<file path="config.mk">
export PLATFORM = ihp-sg13g2
export DESIGN_NAME = lock_sequencer
export DESIGN_NICKNAME = d
export VERILOG_FILES = /design/src/rtl/lock_sequencer.sv
export SDC_FILE = /design/constraint.sdc
export NUM_CORES = 1
export LEC_CHECK = 0
export CAP_MARGIN = 0
export CORE_MARGIN = 20
export CORE_UTILIZATION = 43
export CTS_CLUSTER_DIAMETER = 120
export DETAILED_ROUTE_END_ITERATION = 8
export DONT_BUFFER_PORTS = 1
export REMOVE_ABC_BUFFERS = 1
export SLEW_MARGIN = 20
export SYNTH_ARGS = -nofsm -noshare
export SYNTH_HDL_FRONTEND = slang
export SYNTH_SLANG_ARGS = --single-unit
</file>
<file path="constraint.sdc">
create_clock -name clkdiv -period 1.1 [get_ports clkdiv]
set_input_delay 0.055 -clock clkdiv [delete_from_list [all_inputs] [get_ports clkdiv]]
set_output_delay 0.055 -clock clkdiv [all_outputs]
set_load 0.05 [all_outputs]
</file>
<file path="src/rtl/lock_sequencer.sv">
// Digital lock main sequencer: compares keypad digits against a stored code and
// hands out the entry-timeout, unlock-hold and lockout timers.
module lock_sequencer #(
    parameter int unsigned          CODE_LEN  = 4,
    parameter logic [4*CODE_LEN-1:0] CODE     = 16'h1234,
    parameter int unsigned          MAX_FAILS = 3
) (
    input  logic       clkdiv,
    input  logic       reset,
    input  logic       key_valid,
    input  logic [3:0] key_digit,
    input  logic       t1in,
    input  logic       t2in,
    input  logic       t3in,
    output logic       t1en,
    output logic       t2en,
    output logic       t3en,
    output logic       t1out,
    output logic       t2out,
    output logic       t3out,
    output logic       unlocked,
    output logic       locked_out,
    output logic       fail_pulse,
    output logic [2:0] fail_count,
    output logic [2:0] digit_count
);

    localparam logic [2:0] LEN_D      = 3'(CODE_LEN);
    localparam logic [2:0] LAST_D     = 3'(CODE_LEN - 1);
    localparam logic [2:0] FAIL_LIMIT = 3'(MAX_FAILS);

    typedef enum logic [2:0] {
        S_IDLE    = 3'd0,
        S_ENTRY   = 3'd1,
        S_CHECK   = 3'd2,
        S_UNLOCK  = 3'd3,
        S_FAIL    = 3'd4,
        S_LOCKOUT = 3'd5
    } state_t;

    state_t     state;
    state_t     state_nx;
    logic       mismatch;
    logic       mismatch_nx;
    logic [2:0] digit_nx;
    logic [2:0] fails_nx;
    logic       restart_nx;
    logic [3:0] expected_digit;
    logic       key_miss;

    // Code digit for the current position; the first digit sits in the top nibble.
    always_comb begin
        expected_digit = 4'(CODE >> {LAST_D - digit_count, 2'b00});
        key_miss       = (key_digit != expected_digit);
    end

    always_ff @(posedge clkdiv or negedge reset) begin
        if (!reset) begin
            state <= S_IDLE;
        end else begin
            state <= state_nx;
        end
    end

    always_comb begin
        state_nx    = state;
        mismatch_nx = mismatch;
        digit_nx    = digit_count;
        fails_nx    = fail_count;
        restart_nx  = 1'b0;

        case (state)
            S_IDLE: begin
                if (key_valid) begin
                    digit_nx    = 3'd1;
                    mismatch_nx = key_miss;
                    state_nx    = (LEN_D == 3'd1) ? S_CHECK : S_ENTRY;
                end
            end
            S_ENTRY: begin
                // A key in the same cycle as the timeout wins over the timeout.
                if (key_valid) begin
                    digit_nx    = digit_count + 3'd1;
                    mismatch_nx = mismatch | key_miss;
                    restart_nx  = 1'b1;
                    if (digit_count + 3'd1 == LEN_D) begin
                        state_nx = S_CHECK;
                    end
                end else if (t1in) begin
                    state_nx = S_FAIL;
                end
            end
            S_CHECK: begin
                digit_nx = 3'd0;
                if (mismatch) begin
                    state_nx = S_FAIL;
                end else begin
                    state_nx = S_UNLOCK;
                    fails_nx = 3'd0;
                end
            end
            S_UNLOCK: begin
                if (t2in) begin
                    state_nx = S_IDLE;
                end
            end
            S_FAIL: begin
                state_nx = (fail_count >= FAIL_LIMIT) ? S_LOCKOUT : S_IDLE;
            end
            S_LOCKOUT: begin
                if (t3in) begin
                    fails_nx = 3'd0;
                    state_nx = S_IDLE;
                end
            end
            default: begin
                state_nx    = S_IDLE;
                digit_nx    = 3'd0;
                mismatch_nx = 1'b0;
            end
        endcase

        // Entering FAIL books the failure so the FAIL cycle already shows the new count.
        if (state_nx == S_FAIL) begin
            fails_nx    = (fail_count == 3'd7) ? 3'd7 : fail_count + 3'd1;
            digit_nx    = 3'd0;
            mismatch_nx = 1'b0;
        end
    end

    // Outputs are registered from the next state so they line up with the state register.
    always_ff @(posedge clkdiv or negedge reset) begin
        if (!reset) begin
            mismatch    <= 1'b0;
            digit_count <= 3'd0;
            fail_count  <= 3'd0;
            unlocked    <= 1'b0;
            locked_out  <= 1'b0;
            fail_pulse  <= 1'b0;
            t1en        <= 1'b0;
            t2en        <= 1'b0;
            t3en        <= 1'b0;
            t1out       <= 1'b1;
            t2out       <= 1'b1;
            t3out       <= 1'b1;
        end else begin
            mismatch    <= mismatch_nx;
            digit_count <= digit_nx;
            fail_count  <= fails_nx;
            unlocked    <= (state_nx == S_UNLOCK);
            locked_out  <= (state_nx == S_LOCKOUT);
            fail_pulse  <= (state_nx == S_FAIL);
            t1en        <= (state_nx == S_ENTRY);
            t2en        <= (state_nx == S_UNLOCK);
            t3en        <= (state_nx == S_LOCKOUT);
            t1out       <= (state_nx != S_ENTRY) || restart_nx;
            t2out       <= (state_nx != S_UNLOCK);
            t3out       <= (state_nx != S_LOCKOUT);
        end
    end

endmodule

</file>
; Word-level counts from Yosys, hierarchy flattened
; Cells that the tools add are included.
[classes]
n_addsub = 3
magnitude_cmp = 1
eq_ne = 21
n_shift = 1
muxes = 24
bitwise = 1
reduce_logical = 8
[ops]
columns = operator, count
row1 = 2-to-1 mux 3 bit, 15
row2 = "equality test 3 bit, second input constant", 6
row3 = case mux 3 bit (6 select lines), 1
row4 = "inequality test 3 bit, second input constant", 5
row5 = "right shift 13 x 5 -> 4 bit, first input constant", 1
row6 = "equality test 3 x 2 -> 1 bit, second input constant", 3
row7 = case mux 3 bit (3 select lines), 1
row8 = AND reduction 3 bit, 3
row9 = "adder 3 x 1 -> 3 bit, second input constant", 2
row10 = "equality test 3 x 1 -> 1 bit, second input constant", 2
row11 = case mux 3 bit (2 select lines), 1
row12 = 2-to-1 mux 1 bit, 5
row13 = "inequality test 2 x 1 -> 1 bit, second input constant", 2
row14 = inequality test 4 bit, 1
row15 = OR reduction 4 bit, 1
row16 = ">= comparator 3 x 2 -> 1 bit, second input constant", 1
row17 = zero test 3 bit, 1
row18 = "inequality test 3 x 1 -> 1 bit, second input constant", 1
row19 = "inequality test 3 x 2 -> 1 bit, second input constant", 1
row20 = case mux 1 bit (3 select lines), 1
row21 = nonzero test 3 bit, 1
row22 = OR reduction 3 bit, 1
row23 = "subtractor 2 x 3 -> 3 bit, first input constant", 1
row24 = logical OR 1 bit, 1
row25 = bitwise OR 1 bit, 1
[totals]
reg_bits = 17
input_bits = 10
wordCells = 70

; Depth between registers and ports, before layout
; Gate-level depths: netlist (run 1).
[logic_depth]
ltp_word = 8
ltp_mapped = 6

; Worst setup path after synthesis (run 1)
; OpenSTA, ideal clock, no wires.
[synth_path]
path_kind = register to register
from = register digit_count[1]
to = register mismatch
t_arrival_ps = 898
setup_slack_ps = 75
stages_incl_launch_ff = 7
n_path_buf = 1
path_cell_list = dfrbpq_1 > buf_8 > nor2_1 > mux2_1 > a221oi_1 > nor4_2 > o21ai_1
[synth_via]
elab_chain_cells = 8
[synth_rtl]
columns = element, line_no
row1 = start: declaration, 25  ; output logic [2:0] digit_count
row2 = start signal: assignment, 148  ; digit_count <= digit_nx;
row3 = "parallel branches: the longest is 8 deep, another holds subtractor 2 x 3 -> 3 bit", --
row4 = end signal: assignment, 147  ; mismatch <= mismatch_nx;
row5 = end: declaration, 43  ; logic mismatch;
; Several ways; the timed one is not identified. The select of a mux whose other input is x is not followed.
; A chain may end at the register's enable or synchronous reset.

; Worst setup path in the final report (run 1)
[layout_path]
from = register state[0]
to = register digit_count[0]
[layout_via]
elab_chain_cells = 6
[layout_rtl]
columns = element, line_no
row1 = start: declaration, 41  ; state_t state;
row2 = start signal: assignment, 61  ; state <= state_nx;
row3 = 2-to-1 mux 3 bit (on tied branches), "89, 86"
row4 = 2-to-1 mux 3 bit, 82  ; if (key_valid) begin
row5 = case mux 3 bit (6 select lines), 72  ; case (state)
row6 = equality test 3 bit, 124  ; if (state_nx == S_FAIL) begin
row7 = inequality test 3 bit (no line) / inequality test 2 x 1 -> 1 bit (equally long branches), --
row8 = AND reduction 3 bit (no line), --
; Parallel ways exist; a longest one is shown, timed or not.

==> impl_results.rst, run 1 <==
.. list-table::
   :header-rows: 1

   * - Metric
     - Value
   * - Root Buffer
     - sg13g2_buf_2
   * - Cells along the critical path
     - buf_1 -> a21o_1 -> a22oi_1 -> nor3_2 -> a21o_1
   * - Primary FF master, synth
     - sg13g2_dfrbpq_1
   * - Total CTS buffers
     - 5
   * - CTS hold repair buffers
     - 1
   * - Worst path max stage delay
     - around 230 ps
   * - Worst-case clock skew
     - 5.539 ps
   * - Ports placed on the boundary
     - 25
   * - Number of slew-limit violations in the final report
     - 0
   * - Setup Crit Path Kind
     - reg -> reg
   * - Core Util, Final
     - between 50% and 60%
   * - Synth-to-layout area growth
     - 7.783%
   * - Final estimated routing congestion in global placement
     - around 0.50
   * - Max-cap viol count
     - 0
   * - Largest net degree at the start of global routing
     - 18
   * - Transition at the pin with the smallest max-transition slack
     - 420.1 ps
   * - Cell Count, Final, Fillers Out
     - 124
   * - Startpoint types
     - flip-flop
   * - Count of cells resized by post-cts repair
     - 0
   * - Share of layout cells above drive strength 1
     - ~13%
   * - Metal2 wire length
     - 1.734 mm
   * - Type of element capturing the critical path
     - flip-flop
   * - Crit-path slowest cell
     - sg13g2_dfrbpq_1
   * - Total DRC errors in the routed layout
     - 0
   * - Cell repeated most along the worst path
     - sg13g2_a21o_1
   * - Yosys synthesis warning count
     - 1
   * - H-tree Lvls
     - 2
   * - Via count of the routed design
     - 769
   * - Standard-cell rows
     - 15
   * - Data arrival at the endpoint of the critical path
     - around 1000 ps
   * - Minimum setup slack after placement
     - 152.4 ps
   * - Height of the chip
     - 102.9 um
   * - Global-route wire length before repair
     - 4.831 mm
   * - Placed Cells incl. Taps
     - 112
   * - Leading cell type by number of instances after synthesis
     - sg13g2_dfrbpq_1
   * - Total GRT Usage
     - under 10%
   * - Number of storage elements in the synthesis netlist
     - 17
   * - Worst min-delay path startpoint
     - key_valid
   * - GRT Residual Overflow
     - 0
   * - Aggregate negative setup slack
     - 0 ps
   * - Number of buffers inserted by post-CTS setup repair
     - 0
   * - Placeable core area
     - 0.003538 mm2
   * - PnR worst setup slack
     - 135.8 ps
   * - Number of nets with antenna violations after routing
     - 0
   * - Total Die Area
     - 0.01059 mm2
   * - Most numerous cell types in the synthesized netlist
     - sg13g2_dfrbpq_1, sg13g2_nand2_1, sg13g2_inv_1, sg13g2_o21ai_1, sg13g2_nand2b_1
   * - Clock latency at the later pin of the worst-skew pair
     - 190 ps
   * - Max transition margin
     - 83.25%
   * - Count of distinct cell types in the synthesized netlist
     - 32
   * - Final HPWL DP
     - approximately 2.3 mm
   * - Critical register-to-register path startpoint
     - state[0]$_DFF_PN0_
   * - CTS Sinks
     - 17
   * - CTS tree
     - done
   * - Average cell area after synthesis
     - around 16 um2
   * - Starting Density
     - 48.10%
   * - Routed Wire Length
     - 3.083 mm
   * - Average wire length per cell after detail routing
     - around 25 um
   * - Power density relative to cell area
     - 1361 mW/mm2
   * - Tapcells inserted
     - 0
   * - Number of setup violations in the final report
     - 0
   * - Synth Instances
     - 105
   * - Count of routing violations after the opening detailed-route iteration
     - 28
   * - Number of global-route vias before repair
     - about 760
   * - Via/cell ratio
     - 6.202
   * - Worst supply voltage drop on vdd
     - 8.457 mV
   * - Min Tclk post-route
     - a little under 1000 ps
   * - Part of the cycle the worst path needs
     - 87.65%
   * - Cells taking the most area after synthesis
     - sg13g2_dfrbpq_1, sg13g2_nand2_1, sg13g2_o21ai_1, sg13g2_inv_1, sg13g2_nand2b_1
   * - Number of max-fanout violations in the final report
     - 0
   * - Buffer depth of the longest clock path
     - 2
   * - Diodes inserted
     - 0
   * - Routed wl Metal3
     - 1.301 mm
   * - Outcome
     - finished clean
   * - Max Freq
     - 1037 MHz
   * - Total Metal4 wirelength after detailed routing
     - 47 um
   * - Overall die width
     - roughly 100 um
   * - Data required time at the worst endpoint
     - 1180 ps
   * - Number of antenna violations at the first check in global routing
     - 0
   * - Static leakage power
     - approximately 0.11 uW
   * - Yosys top cell area share
     - 48.94%
   * - Length of the first detailed-routing pass in iterations
     - 4
   * - Syn Std Cell Area
     - 0.001702 mm2
   * - Cell accounting for the most synthesized area
     - sg13g2_dfrbpq_1
   * - Class of the most critical hold timing path
     - in -> reg
   * - Setup repair after global routing missed its margin
     - no
   * - Critical path launch point
     - state[0]$_DFF_PN0_
   * - PortBufs
     - 0
   * - Clock Pin Slew Worst Setup and Hold Paths
     - 60 ps
   * - Worst-path fanout max
     - 7
   * - Endpoints failing hold
     - 0
   * - NumNets Final
     - 133
   * - Sequential area share after synthesis
     - between 40% and 50%
-- metal layers --
layer   GRT usage, %  up-vias  part of all wire (%)
Metal5             0        -                     0
Metal4             0        0                   1.5
Metal3         6.333       13                    42
Metal2         11.36      354                    56
Metal1             -      402                     -
-- kinds of logic after synthesis --
logic type      Yosys count  share of synthesized area (%)
simple gates             48                          27.93
compound gates           19                          11.72
flops                    17                          48.94
buf+inv                  16                          6.930
xor+xnor                  4                          3.412
mux                       1                          1.066
-- cell type report --
type	count	area [um2]
fill	215	1704
inverter	12	70.76
multi-input combinational	72	751.2
clock inverter	3	16.33
timing repair buffer	15	117.9
clock buffer	5	45.36
sequential	17	832.8
-- report_power, final --
| part | internal, uW | total [uW] | switching, uW |
|---|---|---|---|
| Clock | 98.4 | 239 | 140 |
| Combinational | 312 | 875 | 563 |
| Sequential | 1140 | 1380 | 239 |
| Total | 1550 | 2500 | 942 |
-- flip-flops by register name, indices dropped and copies added, names as in the netlist --
register	cells
unlocked	1
digit_count	3
t1out	1
locked_out	1
t2out	1
fail_count	3
t1en	1
fail_pulse	1
state	3
t3out	1
mismatch	1
-- per-stage QoR --
step                      hold slack, ps  total power [uW]  cell area [um2]
final                              13.52              2496             1834
after global routing               1.917              2632             1834
after CTS                          3.806              2507             1813
after detailed placement           161.3              2257             1735
after global placement             161.9              2233             1735
after floorplan                    152.0              2037             1655
-- layout by cell type (no fill, tap or decap), types with 3 or more instances in the layout --
cell type and instances:
sg13g2_nor2_1 5, sg13g2_buf_2 5, sg13g2_o21ai_1 8, sg13g2_nand2b_1 6, sg13g2_a21oi_1 4, sg13g2_nor2_2 3, sg13g2_dfrbpq_1 17, sg13g2_inv_1 14
sg13g2_nand2_1 12, sg13g2_xor2_1 3, sg13g2_buf_1 14
-- critical path, delay by kind of cell (launching register included) --
kind                   cells  cell delay [ps]
DFF                        1              230
buffers and inverters      1              150
and+or+nand+nor            1              120
AOI/OAI and AO/OA          3              360
-- final timing paths --
path                                              end  slack, ps  depth (start not counted)
setup reg to reg           digit_count[0]$_DFFE_PN0P_        140                          5
setup / recovery           digit_count[0]$_DFFE_PN0P_        140                          5
hold reg to reg             fail_count[2]$_DFFE_PN0P_        350                          2
hold / removal                     state[1]$_DFF_PN0_         10                          2
max in group asynchronous        locked_out$_DFF_PN0_        240                          3
min in group asynchronous  digit_count[0]$_DFFE_PN0P_        560                          2
Power figures use the tool's default switching activity.
==> run 2: changes to the inputs <==
ABC_AREA = 1   (was default)
CORE_AREA = 20 20 83 86   (was default)
CORE_MARGIN = default   (was 20)
CORE_UTILIZATION = default   (was 43)
DIE_AREA = 0 0 103 106   (was default)
==> impl_results.rst, run 2 <==
.. list-table::
   :header-rows: 1

   * - Metric
     - Value
   * - Largest net degree at the start of global routing
     - 18
   * - Ports placed on the boundary
     - 25
   * - CTS Sinks
     - 17
   * - Height of the chip
     - 106 um
   * - Count of cells resized by post-cts repair
     - 0
   * - NumNets Final
     - between 100 and 150
   * - Max transition margin
     - 83.19%
   * - Setup Crit Path Kind
     - in -> async
   * - Total CTS buffers
     - 5
   * - Leading cell type by number of instances after synthesis
     - sg13g2_nand2_1
   * - Register-to-register path setup slack
     - 130 ps
   * - Endpoints failing hold
     - 0
   * - Highest-count cells in the layout ignoring fill and taps
     - sg13g2_nand2_1, sg13g2_inv_1, sg13g2_dfrbpq_1, sg13g2_nand3_1, sg13g2_buf_1
   * - Tapcells inserted
     - 0
   * - Count of routing violations after the opening detailed-route iteration
     - 30
   * - Final HPWL DP
     - around 2.1 mm
   * - Largest registers ranked by flip-flop count
     - digit_count x3, fail_count x3, state x3
   * - Root Buffer
     - sg13g2_buf_2
   * - Transition at the pin with the smallest max-transition slack
     - roughly 420 ps
   * - H-tree Lvls
     - 2
   * - Count of distinct cell types in the synthesized netlist
     - 21
   * - Synth-to-layout area growth
     - 7.726%
   * - Via/cell ratio
     - 5.628
   * - Startpoint types
     - input port
   * - Overall die width
     - just over 100 um
   * - Yosys synthesis warning count
     - 1
   * - Metal2 wire length
     - between 1 and 1.5 mm
   * - Number of slew-limit violations in the final report
     - 0
   * - Clock Pin Slew Worst Setup and Hold Paths
     - 60 ps
   * - Max-cap viol count
     - 0
   * - Switching power as a share of total power
     - 37.07%
   * - Yosys top cell area share
     - 49.95%
   * - Number of setup violations in the final report
     - 0
   * - CTS tree
     - done
   * - Data required time at the worst endpoint
     - 1100 ps
   * - Cell Count, Final, Fillers Out
     - 137
   * - Routed Wire Length
     - approximately 2.9 mm
   * - Share of power burned in registers
     - 56.0%
   * - Cells taking the most area after synthesis
     - sg13g2_dfrbpq_1, sg13g2_nand2_1, sg13g2_inv_1, sg13g2_nand3_1, sg13g2_nor2_1
   * - Via count of the routed design
     - 771
   * - Part of the cycle the worst path needs
     - between 80 and 90%
   * - Synth Instances
     - 120
   * - Worst-case clock skew
     - ~9.3 ps
   * - Length of the first detailed-routing pass in iterations
     - 4
   * - Number of storage elements in the synthesis netlist
     - 17
   * - GRT Residual Overflow
     - 0
   * - Fill cell total of the finished layout
     - around 230
   * - Max Freq
     - 1034 MHz
   * - Data arrival at the endpoint of the critical path
     - 970 ps
   * - Net switching power
     - 866.0 uW
   * - Number of antenna violations at the first check in global routing
     - 0
   * - Most numerous cell types in the synthesized netlist
     - sg13g2_nand2_1, sg13g2_inv_1, sg13g2_dfrbpq_1, sg13g2_nand3_1, sg13g2_nor2_1
   * - Worst supply voltage drop on vdd
     - 8.318 mV
   * - Diodes inserted
     - 0
   * - CP Capture Point
     - fail_pulse$_DFF_PN0_
   * - Clock latency at the later pin of the worst-skew pair
     - 190 ps
   * - Worst-path fanout max
     - 8
   * - Average cell area after synthesis
     - 13.90 um2
   * - Starting Density
     - 44.18%
   * - Power density relative to cell area
     - about 1300 mW/mm2
   * - Cell internal pwr
     - ~1500 uW
   * - Aggregate negative setup slack
     - 0 ps
   * - Placed Cells incl. Taps
     - 124
   * - Routed wl Metal3
     - 1.382 mm
   * - Sequential area share after synthesis
     - 49.95%
   * - Number of max-fanout violations in the final report
     - 0
   * - Critical path launch point
     - reset
   * - Cell accounting for the most synthesized area
     - sg13g2_dfrbpq_1
   * - Average wire length per cell after detail routing
     - 20.86 um
   * - Total Metal4 wirelength after detailed routing
     - 28 um
   * - Reg-to-reg critical path endpoint
     - state[0]$_DFF_PN0_
   * - Critical register-to-register path startpoint
     - digit_count[2]$_DFFE_PN0P_
   * - Minimum setup slack after placement
     - 140.1 ps
   * - Global-route wire length before repair
     - roughly 4.6 mm
   * - Total Die Area
     - 0.01092 mm2
   * - Number of global-route vias before repair
     - 770
   * - Total DRC errors in the routed layout
     - 0
   * - Primary FF master, synth
     - sg13g2_dfrbpq_1
   * - Buffer depth of the longest clock path
     - 2
   * - Static leakage power
     - 0.1296 uW
   * - Placeable core area
     - 0.003774 mm2
   * - R2R depth
     - 6
   * - Total GRT Usage
     - under 10%
   * - Leading cell type in the layout, fill and taps excluded
     - sg13g2_nand2_1
   * - Class of the most critical hold timing path
     - in -> reg
   * - PortBufs
     - 0
   * - PnR worst setup slack
     - 132.9 ps
   * - Type of element capturing the critical path
     - async pin
   * - Syn Std Cell Area
     - 0.001667 mm2
   * - Clk network pwr share
     - roughly 10%
   * - Number of nets with antenna violations after routing
     - 0
   * - Post-route total power
     - roughly 2300 uW
   * - Min Tclk post-route
     - 967.1 ps
   * - Relative contribution of combinational cells to total power
     - between 30% and 40%
   * - Setup repair after global routing missed its margin
     - no
   * - Final estimated routing congestion in global placement
     - 0.4905
   * - Outcome
     - finished clean
   * - Standard-cell rows
     - 16
   * - Share of layout cells above drive strength 1
     - 8.759%
-- run 2: cell count changes after synthesis, sizes merged, moves of 2 or more --
cell / previous run / this run
nand3: 2 / 10
inv: 12 / 23
nor4: 4 / 0
nand2: 14 / 32
a221oi: 2 / 0
nand2b: 6 / 1
nand3b: 2 / 0
o21ai: 8 / 5
nor2: 8 / 10
-- run 2: timing repair --
item | in CTS | in global routing
hold buffers | 2 | 0
setup buffers | 0 | 1
setup endpoints to repair | 0 | 1
endpoints found under the hold margin | 19 | 0
-- run 2: power groups by stage --
stage	Combinational, uW	Clock [uW]	Sequential [uW]
3_5_place_dp	774	0	1320
5_1_grt	890	273	1320
3_3_place_gp	766	0	1320
2_1_floorplan	479	0	1440
6_report	793	234	1310
4_1_cts	793	244	1310
-- run 2: through the flow --
stage / utilization, % / instance area, um2 / hold WS (ps)
final: 47.60 / 1796 / 71.87
after detailed placement: 44.52 / 1680 / 139.2
after floorplan: - / 1629 / 127.4
after global placement: 44.52 / 1680 / 138.7
after CTS: 47.02 / 1774 / 66.31
after global routing: 47.60 / 1796 / 69.02
-- run 2: worst min-delay path by stage --
stage,from,to,slack [ps],depth (start not counted)
CTS,t3in,state[2]$_DFF_PN0_,70,3
global route,t2in,unlocked$_DFF_PN0_,70,3
floorplan,key_valid,t1out$_DFF_PN1_,130,1
global placement,key_valid,t1out$_DFF_PN1_,140,1
finish,t3in,state[2]$_DFF_PN0_,70,3
detailed placement,key_valid,t1out$_DFF_PN1_,140,1
-- run 2: worst max-delay path, stage by stage --
cell	delay, ps
sg13g2_dlygate4sd3_1	410
sg13g2_buf_1	240
sg13g2_buf_1	260
-- run 2: per-layer routing --
| layer | part of all wire [%] | vias to the layer above | GRT usage (%) |
|---|---|---|---|
| Metal5 | 0 | - | 0 |
| Metal4 | 0.98 | 0 | 0 |
| Metal3 | 48 | 6 | 6.452 |
| Metal2 | 51 | 349 | 9.839 |
| Metal1 | - | 416 | - |
-- run 2: kinds of logic (layout without fill, tap and decap cells) --
kind of cell	Yosys count	after routing	synth area share, %
buffers and inverters	26	43	10.01
AOI/OAI and AO/OA	12	12	7.071
DFF	17	17	49.95
xor gates and xnor gates	2	2	1.741
and+or+nand+nor	63	63	31.23
-- run 2: final cells by class --
| cell class | count | area [um2] | area share (%) |
|---|---|---|---|
| flip-flops and latches | 17 | 832.8 | 46.36 |
| multi-input cells | 77 | 667.7 | 37.17 |
| inverters | 23 | 128.8 | 7.172 |
| repair buffers | 12 | 105.2 | 5.859 |
| clock buffers | 5 | 45.36 | 2.525 |
| clock inverters | 3 | 16.33 | 0.9091 |
==> run 3: changes to the inputs <==
CAP_MARGIN = default   (was 0)
CTS_CLUSTER_SIZE = 8   (was default)
GPL_TIMING_DRIVEN = 0   (was default)
==> impl_results.rst, run 3 (synthesis results as in run 2) <==
.. list-table::
   :header-rows: 1

   * - Metric
     - Value
   * - Endpoints failing hold
     - 0
   * - Standard-cell rows
     - 16
   * - Count of routing violations after the opening detailed-route iteration
     - 48
   * - Type of element capturing the critical path
     - flip-flop
   * - Buffer depth of the longest clock path
     - 2
   * - CTS Sinks
     - 17
   * - Final Hold Slack
     - 72.74 ps
   * - Outcome
     - finished clean
   * - Total Metal4 wirelength after detailed routing
     - 81 um
   * - Power density relative to cell area
     - 1305 mW/mm2
   * - Part of the cycle the worst path needs
     - 93.07%
   * - Leading cell type in the layout, fill and taps excluded
     - sg13g2_nand2_1
   * - Final estimated routing congestion in global placement
     - 0.5153
   * - Max transition margin
     - 83.26%
   * - Number of nets with antenna violations after routing
     - 0
   * - Metal2 wire length
     - 1.517 mm
   * - Highest signal layer in the routed design
     - Metal4
   * - Overall die width
     - 103 um
   * - Register-to-register path setup slack
     - around 76 ps
   * - Core Util, Final
     - 46.78%
   * - Root Buffer
     - sg13g2_buf_2
   * - Number of max-fanout violations in the final report
     - 0
   * - Final HPWL DP
     - around 2.2 mm
   * - Startpoint types
     - flip-flop
   * - Placeable core area
     - 0.003774 mm2
   * - Fill cell total of the finished layout
     - ~250
   * - Starting Density
     - 44.18%
   * - Worst-path fanout max
     - 5
   * - Setup Crit Path Kind
     - reg -> reg
   * - PnR worst setup slack
     - 76.28 ps
   * - Post-route total power
     - 2304 uW
   * - Data required time at the worst endpoint
     - 1160 ps
   * - Worst min-delay path startpoint
     - key_valid
   * - Critical register-to-register path startpoint
     - digit_count[2]$_DFFE_PN0P_
   * - Number of slew-limit violations in the final report
     - 0
   * - Max-cap viol count
     - 0
   * - Tapcells inserted
     - 0
   * - Largest net degree at the start of global routing
     - 18
   * - Synth-to-layout area growth
     - 5.876%
   * - Largest registers ranked by flip-flop count
     - digit_count x3, fail_count x3, state x3
   * - Relative contribution of combinational cells to total power
     - 25.7%
   * - Total GRT Usage
     - slightly below 4%
   * - Number of setup violations in the final report
     - 0
   * - Cell repeated most along the worst path
     - sg13g2_nand3_1
   * - Worst supply voltage drop on vdd
     - between 10 and 15 mV
   * - Cell internal pwr
     - 1456 uW
   * - Class of the most critical hold timing path
     - in -> reg
   * - Global-route wire length before repair
     - 4.557 mm
   * - Cell Area, Placed
     - roughly 0.0016 mm2
   * - Routed Wire Length
     - ~3.0 mm
   * - Via count of the routed design
     - 748
   * - PortBufs
     - 0
   * - Share of power burned in registers
     - 64.2%
   * - GRT Residual Overflow
     - 0
   * - Minimum setup slack after placement
     - -68.65 ps
   * - Clock Pin Slew Worst Setup and Hold Paths
     - 50 ps
   * - Total Die Area
     - ~0.011 mm2
   * - Clk network pwr share
     - 10.1%
   * - Average wire length per cell after detail routing
     - 22.43 um
   * - CTS tree
     - done
   * - Crit-path slowest cell
     - sg13g2_dfrbpq_2
   * - Diodes inserted
     - 0
   * - Clock latency at the later pin of the worst-skew pair
     - 190 ps
   * - Ports placed on the boundary
     - 25
   * - Number of antenna violations at the first check in global routing
     - 0
   * - H-tree Lvls
     - 2
   * - Worst-case clock skew
     - 7.130 ps
   * - Worst path max stage delay
     - 270 ps
   * - Min Tclk post-route
     - 1024 ps
   * - Switching power as a share of total power
     - between 30% and 40%
   * - Total CTS buffers
     - 5
   * - NumNets Final
     - 141
   * - Finished Cell Area
     - 0.001765 mm2
   * - Share of layout cells above drive strength 1
     - 11.36%
   * - Highest-count cells in the layout ignoring fill and taps
     - sg13g2_nand2_1, sg13g2_inv_1, sg13g2_dfrbpq_1, sg13g2_nand3_1, sg13g2_nor2_1
   * - Length of the first detailed-routing pass in iterations
     - 4
   * - Height of the chip
     - about 110 um
   * - Routed wl Metal3
     - 1.363 mm
   * - Critical path launch point
     - digit_count[2]$_DFFE_PN0P_
   * - Cells along the critical path
     - inv_1 -> nand3_1 -> nor2_1 -> or2_1 -> and2_1 -> nand3_1
   * - Via/cell ratio
     - around 5.7
   * - Data arrival at the endpoint of the critical path
     - 1090 ps
   * - Number of global-route vias before repair
     - just over 700
   * - Total DRC errors in the routed layout
     - 0
   * - Static leakage power
     - 0.1284 uW
   * - Net switching power
     - between 800 and 900 uW
   * - Transition at the pin with the smallest max-transition slack
     - 419.8 ps
   * - Max Freq
     - 976.8 MHz
-- run 3: power by group through the flow --
stage          clock [uW]  combinational, uW  sequential (uW)
6_report              233                592             1480
5_1_grt               269                671             1510
4_1_cts               242                583             1490
3_5_place_dp            0                568             1490
3_3_place_gp            0                548             1490
2_1_floorplan           0                479             1440
-- run 3: path summary, 6_finish.rpt --
kind	to	cells after the start
worst max-delay path	state[0]$_DFF_PN0_	6
worst min-delay path	t1en$_DFF_PN0_	3
worst max register to register	state[0]$_DFF_PN0_	6
worst min register to register	mismatch$_DFFE_PN0P_	2
max in group asynchronous	state[0]$_DFF_PN0_	2
min in group asynchronous	unlocked$_DFF_PN0_	1
-- run 3: area by class of cell --
class	instances	area, um2	area share (%)
Sequential cell	17	838.3	47.48
Multi-Input combinational cell	77	667.7	37.82
Inverter	23	128.8	7.297
Timing Repair Buffer	7	68.95	3.905
Clock buffer	5	45.36	2.569
Clock inverter	3	16.33	0.9250
-- run 3: per-stage QoR --
| stage | setup TNS (ps) | std cells |
|---|---|---|
| after floorplan | 0 | 117 |
| after global placement | -84.57 | 117 |
| after detailed placement | -126.8 | 117 |
| after CTS | 0 | 127 |
| after global routing | -4.058 | 132 |
| final | 0 | 132 |
-- run 3: metal layers --
layer,track usage [%],vias up
Metal5,0,-
Metal2,10.07,325
Metal4,0.2299,0
Metal3,6.155,16
Metal1,-,407
-- run 3: worst max-delay path, delay by kind of cell, from the launching register on --
| family | cells | cell delay (ps) |
|---|---|---|
| buffers and inverters | 1 | 110 |
| flip-flops | 1 | 270 |
| AND/OR/NAND/NOR | 5 | 510 |
-- run 3: timing repair --
action / in CTS / in global routing
setup endpoints to repair: 4 / 3
setup buffers: 0 / 3
hold buffers: 2 / 0
endpoints found under the hold margin: 19 / 0
gates resized for setup: 3 / 0
